--- config.mk ---
export PLATFORM = asap7
export DESIGN_NAME = addsub_pipe
export DESIGN_NICKNAME = d
export VERILOG_FILES = /design/src/rtl/addsub_pipe.sv
export SDC_FILE = /design/constraint.sdc
export NUM_CORES = 1
export LEC_CHECK = 0
export BUFFER_PORTS_ARGS = -buffer_cell BUFx2_ASAP7_75t_R
export CORE_MARGIN = 1
export CORE_UTILIZATION = 40
export CORNER = WC
export CTS_BUF_LIST = BUFx4_ASAP7_75t_R
export DETAILED_ROUTE_END_ITERATION = 8
export PLACE_DENSITY = 0.72
export SETUP_SLACK_MARGIN = 20.0
export SLEW_MARGIN = 20
export SYNTH_ARGS = -nofsm -noshare
export SYNTH_HDL_FRONTEND = slang
export SYNTH_SLANG_ARGS = --single-unit
--- constraint.sdc ---
# times in ps, capacitances in fF
create_clock -name clk -period 1710 [get_ports clk]
set_input_delay 85.5 -clock clk [delete_from_list [all_inputs] [get_ports clk]]
set_output_delay 85.5 -clock clk [all_outputs]
set_load 0.5 [all_outputs]
--- src/rtl/addsub_pipe.sv ---
// Single-stage add/subtract/accumulate unit with valid/ready handshake on both sides.
// Optional signed saturation; flags are registered together with the result.
module addsub_pipe #(
    parameter int WIDTH = 8
) (
    input  logic             clk,
    input  logic             rst,
    input  logic             in_valid,
    output logic             in_ready,
    input  logic [WIDTH-1:0] a,
    input  logic [WIDTH-1:0] b,
    input  logic [1:0]       op,
    input  logic             sat,
    output logic             out_valid,
    input  logic             out_ready,
    output logic [WIDTH-1:0] result,
    output logic             carry,
    output logic             overflow,
    output logic             zero,
    output logic             negative
);

    localparam logic [1:0] OP_ADD  = 2'b00;
    localparam logic [1:0] OP_SUB  = 2'b01;
    localparam logic [1:0] OP_ACC  = 2'b10;
    localparam logic [1:0] OP_LOAD = 2'b11;

    localparam logic [WIDTH-1:0] SAT_MAX = {1'b0, {(WIDTH-1){1'b1}}};
    localparam logic [WIDTH-1:0] SAT_MIN = {1'b1, {(WIDTH-1){1'b0}}};

    logic [WIDTH-1:0] r_acc;
    logic [WIDTH-1:0] r_result;
    logic             r_out_valid;
    logic             r_carry;
    logic             r_overflow;
    logic             r_zero;
    logic             r_negative;

    logic             w_accept;
    logic [WIDTH-1:0] w_opa;
    logic [WIDTH-1:0] w_opb;
    logic             w_cin;
    logic [WIDTH:0]   w_sum;
    logic             w_ovf_raw;
    logic [WIDTH-1:0] w_res;
    logic             w_carry;
    logic             w_ovf;

    assign in_ready = !r_out_valid || out_ready;
    assign w_accept = in_valid && in_ready;

    // Subtract is a + ~b + 1, so both overflow and saturation look at the effective B.
    always_comb begin
        w_opa = a;
        w_opb = b;
        w_cin = 1'b0;
        case (op)
            OP_SUB: begin
                w_opb = ~b;
                w_cin = 1'b1;
            end
            OP_ACC: begin
                w_opa = r_acc;
                w_opb = a;
            end
            default: begin
                w_opa = a;
                w_opb = b;
            end
        endcase
    end

    assign w_sum     = {1'b0, w_opa} + {1'b0, w_opb} + {{WIDTH{1'b0}}, w_cin};
    assign w_ovf_raw = (w_opa[WIDTH-1] == w_opb[WIDTH-1]) && (w_sum[WIDTH-1] != w_opa[WIDTH-1]);

    always_comb begin
        w_res   = w_sum[WIDTH-1:0];
        w_carry = w_sum[WIDTH];
        w_ovf   = w_ovf_raw;
        if (op == OP_LOAD) begin
            w_res   = a;
            w_carry = 1'b0;
            w_ovf   = 1'b0;
        end else if (sat && w_ovf_raw) begin
            w_res = w_opa[WIDTH-1] ? SAT_MIN : SAT_MAX;
        end
    end

    always_ff @(posedge clk) begin
        if (rst) begin
            r_out_valid <= 1'b0;
            r_result    <= '0;
            r_carry     <= 1'b0;
            r_overflow  <= 1'b0;
            r_zero      <= 1'b1;
            r_negative  <= 1'b0;
            r_acc       <= '0;
        end else if (w_accept) begin
            r_out_valid <= 1'b1;
            r_result    <= w_res;
            r_carry     <= w_carry;
            r_overflow  <= w_ovf;
            r_zero      <= (w_res == '0);
            r_negative  <= w_res[WIDTH-1];
            // Accumulate and load both leave the final result in acc.
            if (op == OP_ACC || op == OP_LOAD) begin
                r_acc <= w_res;
            end
        end else if (r_out_valid && out_ready) begin
            r_out_valid <= 1'b0;
        end
    end

    assign out_valid = r_out_valid;
    assign result    = r_result;
    assign carry     = r_carry;
    assign overflow  = r_overflow;
    assign zero      = r_zero;
    assign negative  = r_negative;

endmodule

Word-level counts from Yosys, hierarchy flattened
Index checks and enable logic that the tools add are counted.
{ "word_totals": {"regBits": 21, "input_bits": 23, "output_inout_bits": 14, "wordCells": 35} }
{ "op_classes": {"n_reduce_logical": 10, "n_addsub": 2, "n_eq_ne": 5, "bitwise_logic": 1, "n_mux": 10} }
{ "op_table": {"columns": ["op", "n"], "rows": [
  ["two-way mux 8 bit", 4],
  ["one-hot mux 8 bit (2 select lines)", 1],
  ["adder 8 x 8 -> 9 bit", 1],
  ["adder 9 x 1 -> 9 bit", 1],
  ["logical NOT 8 bit", 1],
  ["inverter 8 bit", 1],
  ["two-way mux 1 bit", 5],
  ["== test 2 bit, second input constant", 2],
  ["logical AND 1 bit", 4],
  ["== test 2 x 1 -> 1 bit, second input constant", 1],
  ["logical OR 1 bit", 2],
  ["AND reduction 2 bit", 1],
  ["nonzero test 2 bit", 1],
  ["== test 1 bit", 1],
  ["logical NOT 1 bit", 1],
  ["inequality test 1 bit", 1]
]} }

Longest topological paths before layout
Gate-level depths: netlist of the first run.
{ "depth": {"ltp_word": 10, "depth_mapped": 17, "mapped_depth_nobuf": 13} }

Worst setup path after synthesis of the first run
Ideal clock, no wire load.
{ "synth_path": {"path_type": "input to register", "start": "in op[0]", "end": "reg r_result[2], in the netlist result[2]", "slack_ps": 862.2, "n_path_buf": 4, "stages": 17, "arrival_ps": 820.9, "t_required_ps": 1683.2, "setup_ps": 26.8, "path_cell_list": "BUFx2 -> BUFx2 -> NAND2x1 -> OA211x2 -> AO21x1 -> FAx1 -> INVx1 -> OR3x1 -> AND5x1 -> OA211x2 -> BUFx6f -> OR4x1 -> AND2x4 -> OAI21x1 -> AO21x1 -> OA211x2 -> BUFx6f"} }
{ "synth_via": {"elab_chain_len": 9, "word_cells_on_any_way": 15, "classes_between": "add/sub (2); eq/ne (5); mux (6); reduce/logical (2)"} }
{ "synth_rtl": {"columns": ["element", "line", "source"], "rows": [
  ["from (decl)", "12", "input logic [1:0] op,"],
  ["== test 2 bit / == test 2 x 1 -> 1 bit (equally long branches)", "57", "case (op)"],
  ["one-hot mux 8 bit (2 select lines) / two-way mux 8 bit (equally long branches)", "57", null],
  ["adder 8 x 8 -> 9 bit", "73", "assign w_sum = {1'b0, w_opa} + {1'b0, w_opb} + {{WIDTH{1'b0}}, w_cin};"],
  ["adder 9 x 1 -> 9 bit", "73", null],
  ["inequality test 1 bit", "74", "assign w_ovf_raw = (w_opa[WIDTH-1] == w_opb[WIDTH-1]) && (w_sum[WIDTH-1] != w_opa[WIDTH-1]);"],
  ["logical AND 1 bit", "74", null],
  ["logical AND 1 bit", "84", "end else if (sat && w_ovf_raw) begin"],
  ["two-way mux 8 bit", "84", null],
  ["two-way mux 8 bit *", "80", "if (op == OP_LOAD) begin"],
  ["to (signal assigned)", "100", "r_result <= w_res;"],
  ["to (decl)", "32", "logic [WIDTH-1:0] r_result;"]
]} }
Every way passes the cells marked *; elsewhere a longest branch is shown, timed or not.
A chain may end at the register's enable or synchronous reset.

Final worst setup path of the first run
{ "layout_path": {"start": "in op[1]", "end": "reg r_acc[5]"} }
{ "layout_via": {"elab_chain_len": 9, "word_cells_on_any_way": 17, "classes_between": "add/sub (2); eq/ne (5); mux (6); reduce/logical (4)"} }
{ "layout_rtl": {"columns": ["element", "line", "source"], "rows": [
  ["== test 2 bit / == test 2 x 1 -> 1 bit (equally long branches)", "57, 106", null],
  ["one-hot mux 8 bit (2 select lines) / two-way mux 8 bit (equally long branches)", "57", null],
  ["adder 8 x 8 -> 9 bit", "73", null],
  ["adder 9 x 1 -> 9 bit", "73", null],
  ["inequality test 1 bit", "74", null],
  ["logical AND 1 bit", "74", null],
  ["logical AND 1 bit", "84", null],
  ["two-way mux 8 bit", "84", null],
  ["two-way mux 8 bit", "80", null],
  ["to (signal assigned)", "107", "r_acc <= w_res;"],
  ["to (decl)", "31", "logic [WIDTH-1:0] r_acc;"]
]} }
Several ways; a longest one is shown, not always the timed one.

==> impl_metrics.py, run 1 <==
metrics = {
    "cts": {
        "cts_buffers": 3,
        "ctsHoldBuffers": 0,
        "clk_latency_ps": 74,
        "cts_resized": 0,
        "clock-sinks": 20,
        "path_clk_slew_ps": 34,
        "postCtsSetupBuffers": 0,
        "cts_tree": "built",
        "htreeDepth": 1,
        "cts_root_buf": "BUFx4",
        "clockBufferDepth": 2,
    },
    "critical_path": {
        "required_ps": 1764,
        "cp.arrival_ps": 865,
        "crit_type": "in -> reg",
        "crit_path_max_fanout": 25,
        "endpoint_kind": "register",
        "start_kind": "primary input",
    },
    "min_path": {
        "hp-class": "in -> reg",
    },
    "routing": {
        "drcViolationCount": 0,
        "drtPass1Iterations": 4,
        "detail-route-antenna-nets": 0,
        "drt_wl_total_um": 570,
        "routed_via_density": 6.60,
        "wire_per_inst_um": 1.64,
        "drtIter0Drc": 42,
        "vias": 2298,
    },
    "logic_synthesis": {
        "synth_xor_area_frac": 0.0632,
        "synth_compound_area_frac": 0.319,
        "ys_seq_elements": 20,
        "synth_nets": 294,
        "synth_flop_cell": "DFFHQNx1",
        "synthSimpleGateAreaFrac": 0.282,
        "synth_area_sq_um": 30.7,
        "yosys.area.top_type": "DFFHQNx1",
        "synthTopCellsByArea": "DFFHQNx1 (19%), OA211x2 (8.0%), NAND2x1 (7.7%), AO21x1 (6.3%), AND2x2 (5.4%)",
        "yosysWarnings": 1,
        "synth_comb_area_leader": "compound AO/OA/AOI/OAI gates",
        "ys_types": 34,
        "synth_top_cell_area_share": 0.190,
        "yosysSeqAreaShare": 0.190,
        "avgSynthCellArea_sq_um": 0.114,
        "synthAdderAreaFrac": 0.0219,
        "synthArstFlopShare": 0,
        "syn_inst": 269,
    },
    "sta": {
        "relSlewSlack": 0.369,
        "hold_violations": 0,
        "fin_ws_ps": 899,
        "tightest_slew_ps": 202,
        "timing.final.crit_share": 0.474,
        "setup_viol": 0,
        "fmax_mhz": 1230,
        "finalClockSkew_ps": 4.02,
        "post-route-min-period_ps": 811,
        "rsz0062_at_grt": "false",
        "slew_viol_final": 0,
        "setup_tns_ps": 0,
    },
    "finish": {
        "final_cells": 348,
        "nets": 310,
        "layout.cells.most_common": "BUFx2",
        "final_cell_mix": "BUFx2 (36), INVx1 (31), NAND2x1 (27)",
        "syn_to_final_growth_pct": 8.61,
        "drive_gt1_frac": 0.412,
        "fillers": 416,
        "num_antenna_cells": 0,
        "fin_util": 0.443,
    },
    "die": {
        "ioPinCount": 37,
        "die_y_um": 10.8,
        "core_sq_um": 75.1,
        "die-area_sq_um": 116,
        "die_width_um": 10.8,
        "start_util": 0.408,
        "num_rows": 32,
    },
    "global_routing": {
        "grt_pass1_wl_um": 928,
        "grt_start_max_net_pins": 32,
        "grtUsageTotal": 0.0612,
        "overflow": 0,
        "grt_pass1_vias": 2106,
    },
    "run": {
        "max-cap-violations": 0,
    },
    "placement": {
        "dp_hpwl_um": 468,
        "placed_cells": 342,
        "routabilityCongestion": 0.542,
        "portBuffers": 36,
        "post-place-ws_ps": 767,
    },
    "outcome": {
        "status": "finished, final reports clean",
    },
    "pwr": {
        "power_density_mw_per_mm2": 1130,
        "power.leakage_nw": 343,
        "ir_drop_uv": 323,
    },
}
synth_stat cells, types with 3 or more instances:
cell	count
AO21x1	22
OA211x2	21
OR3x1	11
OR4x1	5
BUFx2	18
NAND2x1	27
OAI21x1	7
AND4x1	3
AO221x1	4
OR2x2	7
XOR2x2	3
AND2x2	19
BUFx6f	3
BUFx3	5
NOR3x1	3
NOR2x1	8
AOI221x1	4
AOI21x1	8
AND3x1	4
OA21x2	11
INVx1	31
AOI211x1	3
DFFHQNx1	20
XNOR2x2	8
cell families (layout without fill, tap and decap cells):
logic type               count (synthesis)  in the layout
AND/OR/NAND/NOR                         92             92
AO/OA/AOI/OAI                           83             83
buffers and inverters                   58             73
flip-flops                              20             20
adder cells (fa/ha/maj)                  4              4
XOR/XNOR                                12             12
power breakdown:
part / switching [mW] / internal (mW) / total [mW]
sequential: 0.000507 / 0.0122 / 0.0128
combinational: 0.00915 / 0.00952 / 0.0189
clock: 0.00325 / 0.00260 / 0.00586
per-layer routing:
layer  vias up  wire, um  track usage
M1         943         -            -
M6           0         0            0
M3         112       265        0.118
M7           -         0            0
M4          13        58       0.0161
M2        1230       234        0.148
M5           0        12       0.0153
state kept, by name, summed over array words and instances, names as in the netlist:
register	count
carry	1
out_valid	1
overflow	1
r_acc	8
result	8
zero	1
critical path, cell delays in order:
cell and delay (ps):
BUFx2 78, INVx1 59, BUFx4f 52, OR3x1 46, AND2x2 35, FAx1 65, INVx1 49, OR3x1 51
AND5x1 41, OA211x2 67, OR4x1 86, AND2x4 49, AOI221x1 43, OA211x2 53
area by class of cell:
| cell class | count | area, sq um | share of cell area |
|---|---|---|---|
| Clock inverter | 1 | 0.0583 | 0.00175 |
| Clock buffer | 3 | 0.306 | 0.00919 |
| Timing Repair Buffer | 38 | 2.86 | 0.0858 |
| Tap cell | 64 | 1.87 | 0.0560 |
| Multi-Input combinational cell | 191 | 21.0 | 0.631 |
| Sequential cell | 20 | 5.83 | 0.175 |
| Inverter | 31 | 1.36 | 0.0407 |
through the flow:
step | hold slack, ps | power [mW] | cell area (sq um)
2_1_floorplan | 76.8 | 0.0303 | 30.7
3_3_place_gp | 97.9 | 0.0319 | 32.7
3_5_place_dp | 98.1 | 0.0320 | 32.7
4_1_cts | 37.5 | 0.0375 | 33.1
5_1_grt | 37.1 | 0.0389 | 33.3
6_report | 36.9 | 0.0376 | 33.3
path summary, 6_finish.rpt:
kind,from,end,slack (ps),cells after the start
worst max-delay path,op[1],r_acc[5],899,14
worst min-delay path,rst,out_valid,37,2
worst max register to register,r_acc[0],r_acc[5],1008,11
worst min register to register,carry,carry,99,2
No activity file was read; power rests on OpenSTA's default activity.
==> run 2, diff against run 1 <==
- PLACE_DENSITY: 0.72 -> 0.74
- clock period: 1710 -> 711 ps (I/O delays scaled with it)
==> impl_metrics.py, run 2 (synthesized netlist as in run 1, its figures left out) <==
metrics = {
    "outcome": {
        "status": "finished, final reports clean",
    },
    "finish": {
        "fin_util": 0.448,
        "multi_input_comb_area_sq_um": 21.1,
        "final_cell_mix": "BUFx2 (42), INVx1 (30), NAND2x1 (26)",
        "num_antenna_cells": 0,
        "drive_gt1_frac": 0.429,
        "seqCellArea_sq_um": 5.83,
        "syn_to_final_growth_pct": 9.84,
        "layout.cells.most_common": "BUFx2",
        "nets": 315,
        "fillers": 382,
        "stdcell_area_sq_um": 33.7,
    },
    "critical_path": {
        "r2r_cells": 12,
        "cp.arrival_ps": 716,
        "crit-reg2reg-launch": "r_acc[0]",
        "required_ps": 765,
        "r2r-end": "carry",
        "endpoint_kind": "register",
        "start_kind": "register",
        "r2r_slack_ps": 49,
        "crit_type": "reg -> reg",
        "crit_path_max_fanout": 2,
    },
    "routing": {
        "detail-route-antenna-nets": 0,
        "drtPass1Iterations": 4,
        "routed_via_density": 6.65,
        "drtIter0Drc": 44,
        "highest_layer": "M5",
        "drcViolationCount": 0,
        "dr_wl_m4_um": 58,
        "m2_length_um": 235,
        "vias": 2347,
        "wl_m3_um": 292,
        "wire_per_inst_um": 1.69,
        "drt_wl_total_um": 597,
    },
    "pwr": {
        "finalPower_mw": 0.0911,
        "power.leakage_nw": 349,
        "ir_drop_uv": 872,
        "power_density_mw_per_mm2": 2700,
    },
    "cts": {
        "cts_resized": 0,
        "clock-sinks": 20,
        "clockBufferDepth": 2,
        "htreeDepth": 1,
        "cts_root_buf": "BUFx4",
        "ctsHoldBuffers": 1,
        "path_clk_slew_ps": 35,
        "cts_buffers": 3,
        "clk_latency_ps": 75,
        "postCtsSetupBuffers": 0,
        "cts_tree": "built",
    },
    "sta": {
        "hold_violations": 0,
        "fin_ws_ps": 48.8,
        "setup_viol": 0,
        "tightest_slew_ps": 193,
        "rsz0062_at_grt": "false",
        "fmax_mhz": 1510,
        "relSlewSlack": 0.397,
        "finalClockSkew_ps": 4.58,
        "slew_viol_final": 0,
        "holdWs_ps": 5.79,
        "post-route-min-period_ps": 662,
        "timing.final.crit_share": 0.931,
    },
    "min_path": {
        "min_path_cells": 3,
        "hp-class": "in -> reg",
        "hold_end": "out_valid",
        "min-delay-start": "rst",
    },
    "die": {
        "ioPinCount": 37,
        "core_sq_um": 75.1,
        "die_width_um": 10.8,
        "num_rows": 32,
        "die-area_sq_um": 116,
        "die_y_um": 10.8,
        "start_util": 0.408,
    },
    "placement": {
        "dp_hpwl_um": 492,
        "portBuffers": 36,
        "placed_area_sq_um": 33.2,
        "post-place-ws_ps": 41.3,
        "routabilityCongestion": 0.569,
    },
    "global_routing": {
        "grt_start_max_net_pins": 23,
        "grtUsageTotal": 0.0644,
        "grt_pass1_wl_um": 961,
        "overflow": 0,
        "grt_pass1_vias": 2168,
    },
    "run": {
        "max-cap-violations": 0,
    },
}
-- run 2: cell type report --
cell class              count  area share
clock inverters             1     0.00216
inverters                  31      0.0407
well taps                  64      0.0554
repair buffers             43      0.0935
clock buffers               3     0.00909
flip-flops and latches     20       0.173
multi-input cells         191       0.626
-- run 2: power by group --
group | switching [mW] | leakage, nW | internal (mW)
Sequential | 0.00112 | 56.0 | 0.0294
Combinational | 0.0224 | 287 | 0.0231
Clock | 0.00824 | 6.01 | 0.00644
-- run 2: worst max-delay path: stages (launching register included) --
cell and delay, ps:
DFFHQNx1 97, OR3x1 50, AND2x2 35, FAx1 42, BUFx2 49, FAx1 36, OA211x2 61, OR3x1 54
AO21x1 40, OR2x2 36, OA211x2 55, OR4x1 65, AOI21x1 20
-- run 2: layer usage --
layer,vias to the layer above,global-route usage
M6,0,0
M4,19,0.0190
M7,-,0
M2,1250,0.150
M5,0,0.0130
M3,125,0.130
M1,953,-
-- run 2: worst max path at each step --
stage / start / endpoint / slack, ps
global placement: op[0] / carry / 46
finish: r_acc[0] / carry / 49
detailed placement: op[0] / carry / 41
global route: r_acc[0] / carry / 26
floorplan: op[0] / r_acc[4] / -8
CTS: r_acc[0] / carry / 49
-- run 2: stage by stage --
step                      instances  setup TNS, ps
after global placement          348              0
after floorplan                 269          -34.4
after CTS                       353              0
after detailed placement        348              0
after global routing            353              0
final                           353              0
==> run 3, diff against run 2 <==
- ABC_AREA: not set -> 1
==> impl_metrics.py, run 3 <==
metrics = {
    "cts": {
        "cts_tree": "built",
        "cts_root_buf": "BUFx4",
        "htreeDepth": 1,
        "path_clk_slew_ps": 35,
        "cts_resized": 0,
        "postCtsSetupBuffers": 0,
        "clock-sinks": 20,
        "clockBufferDepth": 2,
        "cts_buffers": 3,
        "clk_latency_ps": 75,
    },
    "critical_path": {
        "endpoint_kind": "register",
        "crit_path_max_fanout": 4,
        "cp.arrival_ps": 653,
        "crit_type": "reg -> reg",
        "required_ps": 768,
        "start_kind": "register",
    },
    "logic_synthesis": {
        "synth_area_sq_um": 34.8,
        "ys_seq_elements": 20,
        "yosys.area.top_type": "DFFHQNx1",
        "yosysSeqAreaShare": 0.167,
        "ys_types": 32,
        "synthTopCellsByArea": "DFFHQNx1 (17%), OAI21x1 (14%), NAND2x1 (8.8%), NAND3x1 (7.4%), AOI21x1 (6.7%)",
        "synth_nets": 329,
        "synth_top_cell_area_share": 0.167,
        "syn_inst": 304,
        "netlist_top_cells_count": "INVx1 (45), OAI21x1 (42), NAND2x1 (35), NOR2x1 (23), OA21x2 (21)",
        "synth_most_common_cell": "INVx1",
        "avgSynthCellArea_sq_um": 0.115,
        "synthArstFlopShare": 0,
        "yosysWarnings": 1,
        "synth_flop_cell": "DFFHQNx1",
    },
    "routing": {
        "drtPass1Iterations": 2,
        "drcViolationCount": 0,
        "vias": 2635,
        "drt_wl_total_um": 701,
        "wire_per_inst_um": 1.72,
        "routed_via_density": 6.47,
        "drtIter0Drc": 47,
        "detail-route-antenna-nets": 0,
    },
    "sta": {
        "holdWs_ps": 3.67,
        "finalClockSkew_ps": 3.83,
        "setup_viol": 0,
        "rsz0062_at_grt": "false",
        "timing.final.crit_share": 0.837,
        "hold_violations": 0,
        "tightest_slew_ps": 151,
        "fmax_mhz": 1680,
        "slew_viol_final": 0,
        "relSlewSlack": 0.529,
        "post-route-min-period_ps": 595,
        "setup_tns_ps": 0,
    },
    "outcome": {
        "status": "finished, final reports clean",
    },
    "pwr": {
        "power.leakage_nw": 380,
        "ir_drop_uv": 992,
        "power_density_mw_per_mm2": 2630,
    },
    "finish": {
        "nets": 365,
        "layout.cells.most_common": "INVx1",
        "fillers": 473,
        "num_antenna_cells": 0,
        "final_cell_mix": "INVx1 (45), OAI21x1 (42), BUFx2 (42)",
        "multi_input_comb_area_sq_um": 25.2,
        "drive_gt1_frac": 0.286,
        "final_cells": 407,
        "syn_to_final_growth_pct": 12.1,
        "seqCellArea_sq_um": 5.83,
    },
    "min_path": {
        "hp-class": "in -> reg",
    },
    "die": {
        "die_width_um": 11.3,
        "die-area_sq_um": 128,
        "die_y_um": 11.3,
        "core_sq_um": 85.3,
        "num_rows": 34,
        "start_util": 0.409,
        "ioPinCount": 37,
    },
    "global_routing": {
        "overflow": 0,
        "grt_start_max_net_pins": 17,
        "grtUsageTotal": 0.0690,
        "grt_pass1_wl_um": 1140,
        "grt_pass1_vias": 2529,
    },
    "placement": {
        "placed_cells": 402,
        "routabilityCongestion": 0.570,
        "portBuffers": 36,
        "dp_hpwl_um": 598,
    },
    "run": {
        "max-cap-violations": 0,
    },
}
==> run 3: cell types whose count changed after synthesis, sizes merged, moves of 10 or more <==
cell,delta
OAI21,+35
INV,+21
OA211,-20
NOR2,+16
BUF,-15
NAND2,+15
AND2,-14
NAND3,+14
AOI21,+12
AO21,-11
OA21,+10
OR3,-10
==> run 3: final timing paths <==
kind / from / endpoint / slack, ps / depth (start not counted)
setup / recovery: r_acc[0] / zero / 116 / 14
hold / removal: in_valid / out_valid / 4 / 2
setup reg to reg: r_acc[0] / zero / 116 / 14
hold reg to reg: result[5] / result[5] / 87 / 1
==> run 3: logic make-up (layout without fill, tap and decap cells) <==
group / Yosys count / count (layout) / share of synthesized area
AND/OR/NAND/NOR: 108 / 108 / 0.343
AO/OA/AOI/OAI: 103 / 103 / 0.337
buffers and inverters: 64 / 99 / 0.109
flip-flops: 20 / 20 / 0.167
XOR/XNOR: 7 / 7 / 0.0322
adder cells (fa/ha/maj): 2 / 2 / 0.0117
==> run 3: stage by stage <==
| step | instance area (sq um) | setup slack [ps] | utilization | total power [mW] |
|---|---|---|---|---|
| after CTS | 39.0 | 118 | 0.458 | 0.103 |
| after global placement | 38.6 | 56.9 | 0.453 | 0.0886 |
| final | 39.0 | 116 | 0.458 | 0.103 |
| after floorplan | 34.8 | 67.9 | - | 0.0804 |
| after global routing | 39.0 | 87.3 | 0.458 | 0.106 |
| after detailed placement | 38.6 | 49.9 | 0.453 | 0.0890 |
==> run 3: cell type report <==
cell class	instances	area share
multi-input combinational	220	0.646
sequential	20	0.149
timing repair buffer	43	0.0807
inverter	52	0.0639
tap	68	0.0508
clock buffer	3	0.00784
clock inverter	1	0.00149
==> run 3: metal layers <==
metal | GRT usage | routed length, um | vias to the layer above
M7 | 0 | 0 | -
M6 | 0 | 0 | 0
M5 | 0.0150 | 27 | 0
M4 | 0.0141 | 54 | 29
M3 | 0.152 | 361 | 140
M2 | 0.150 | 258 | 1403
M1 | - | - | 1063
==> run 3: timing repair <==
item	4_1_cts	5_1_grt
endpoints found under the setup margin	0	0
endpoints found under the hold margin	2	0
hold buffers	1	0
==> run 3: worst max-delay path: stages (launching register included) <==
cell,delay [ps]
DFFHQNx1,90
AO21x1,45
FAx1,65
INVx1,47
NAND3x1,40
AOI21x1,23
OAI21x1,40
NAND3x1,39
NAND3x1,31
NAND2x1,36
OAI21x1,27
AOI21x1,26
NOR2x1,26
NAND3x1,20
OAI21x1,19
==> run 3: where the power goes <==
part / switching [mW] / internal (mW) / leakage, nW
Combinational: 0.0343 / 0.0227 / 318
Clock: 0.00816 / 0.00627 / 5.66
Sequential: 0.00125 / 0.0295 / 56.1
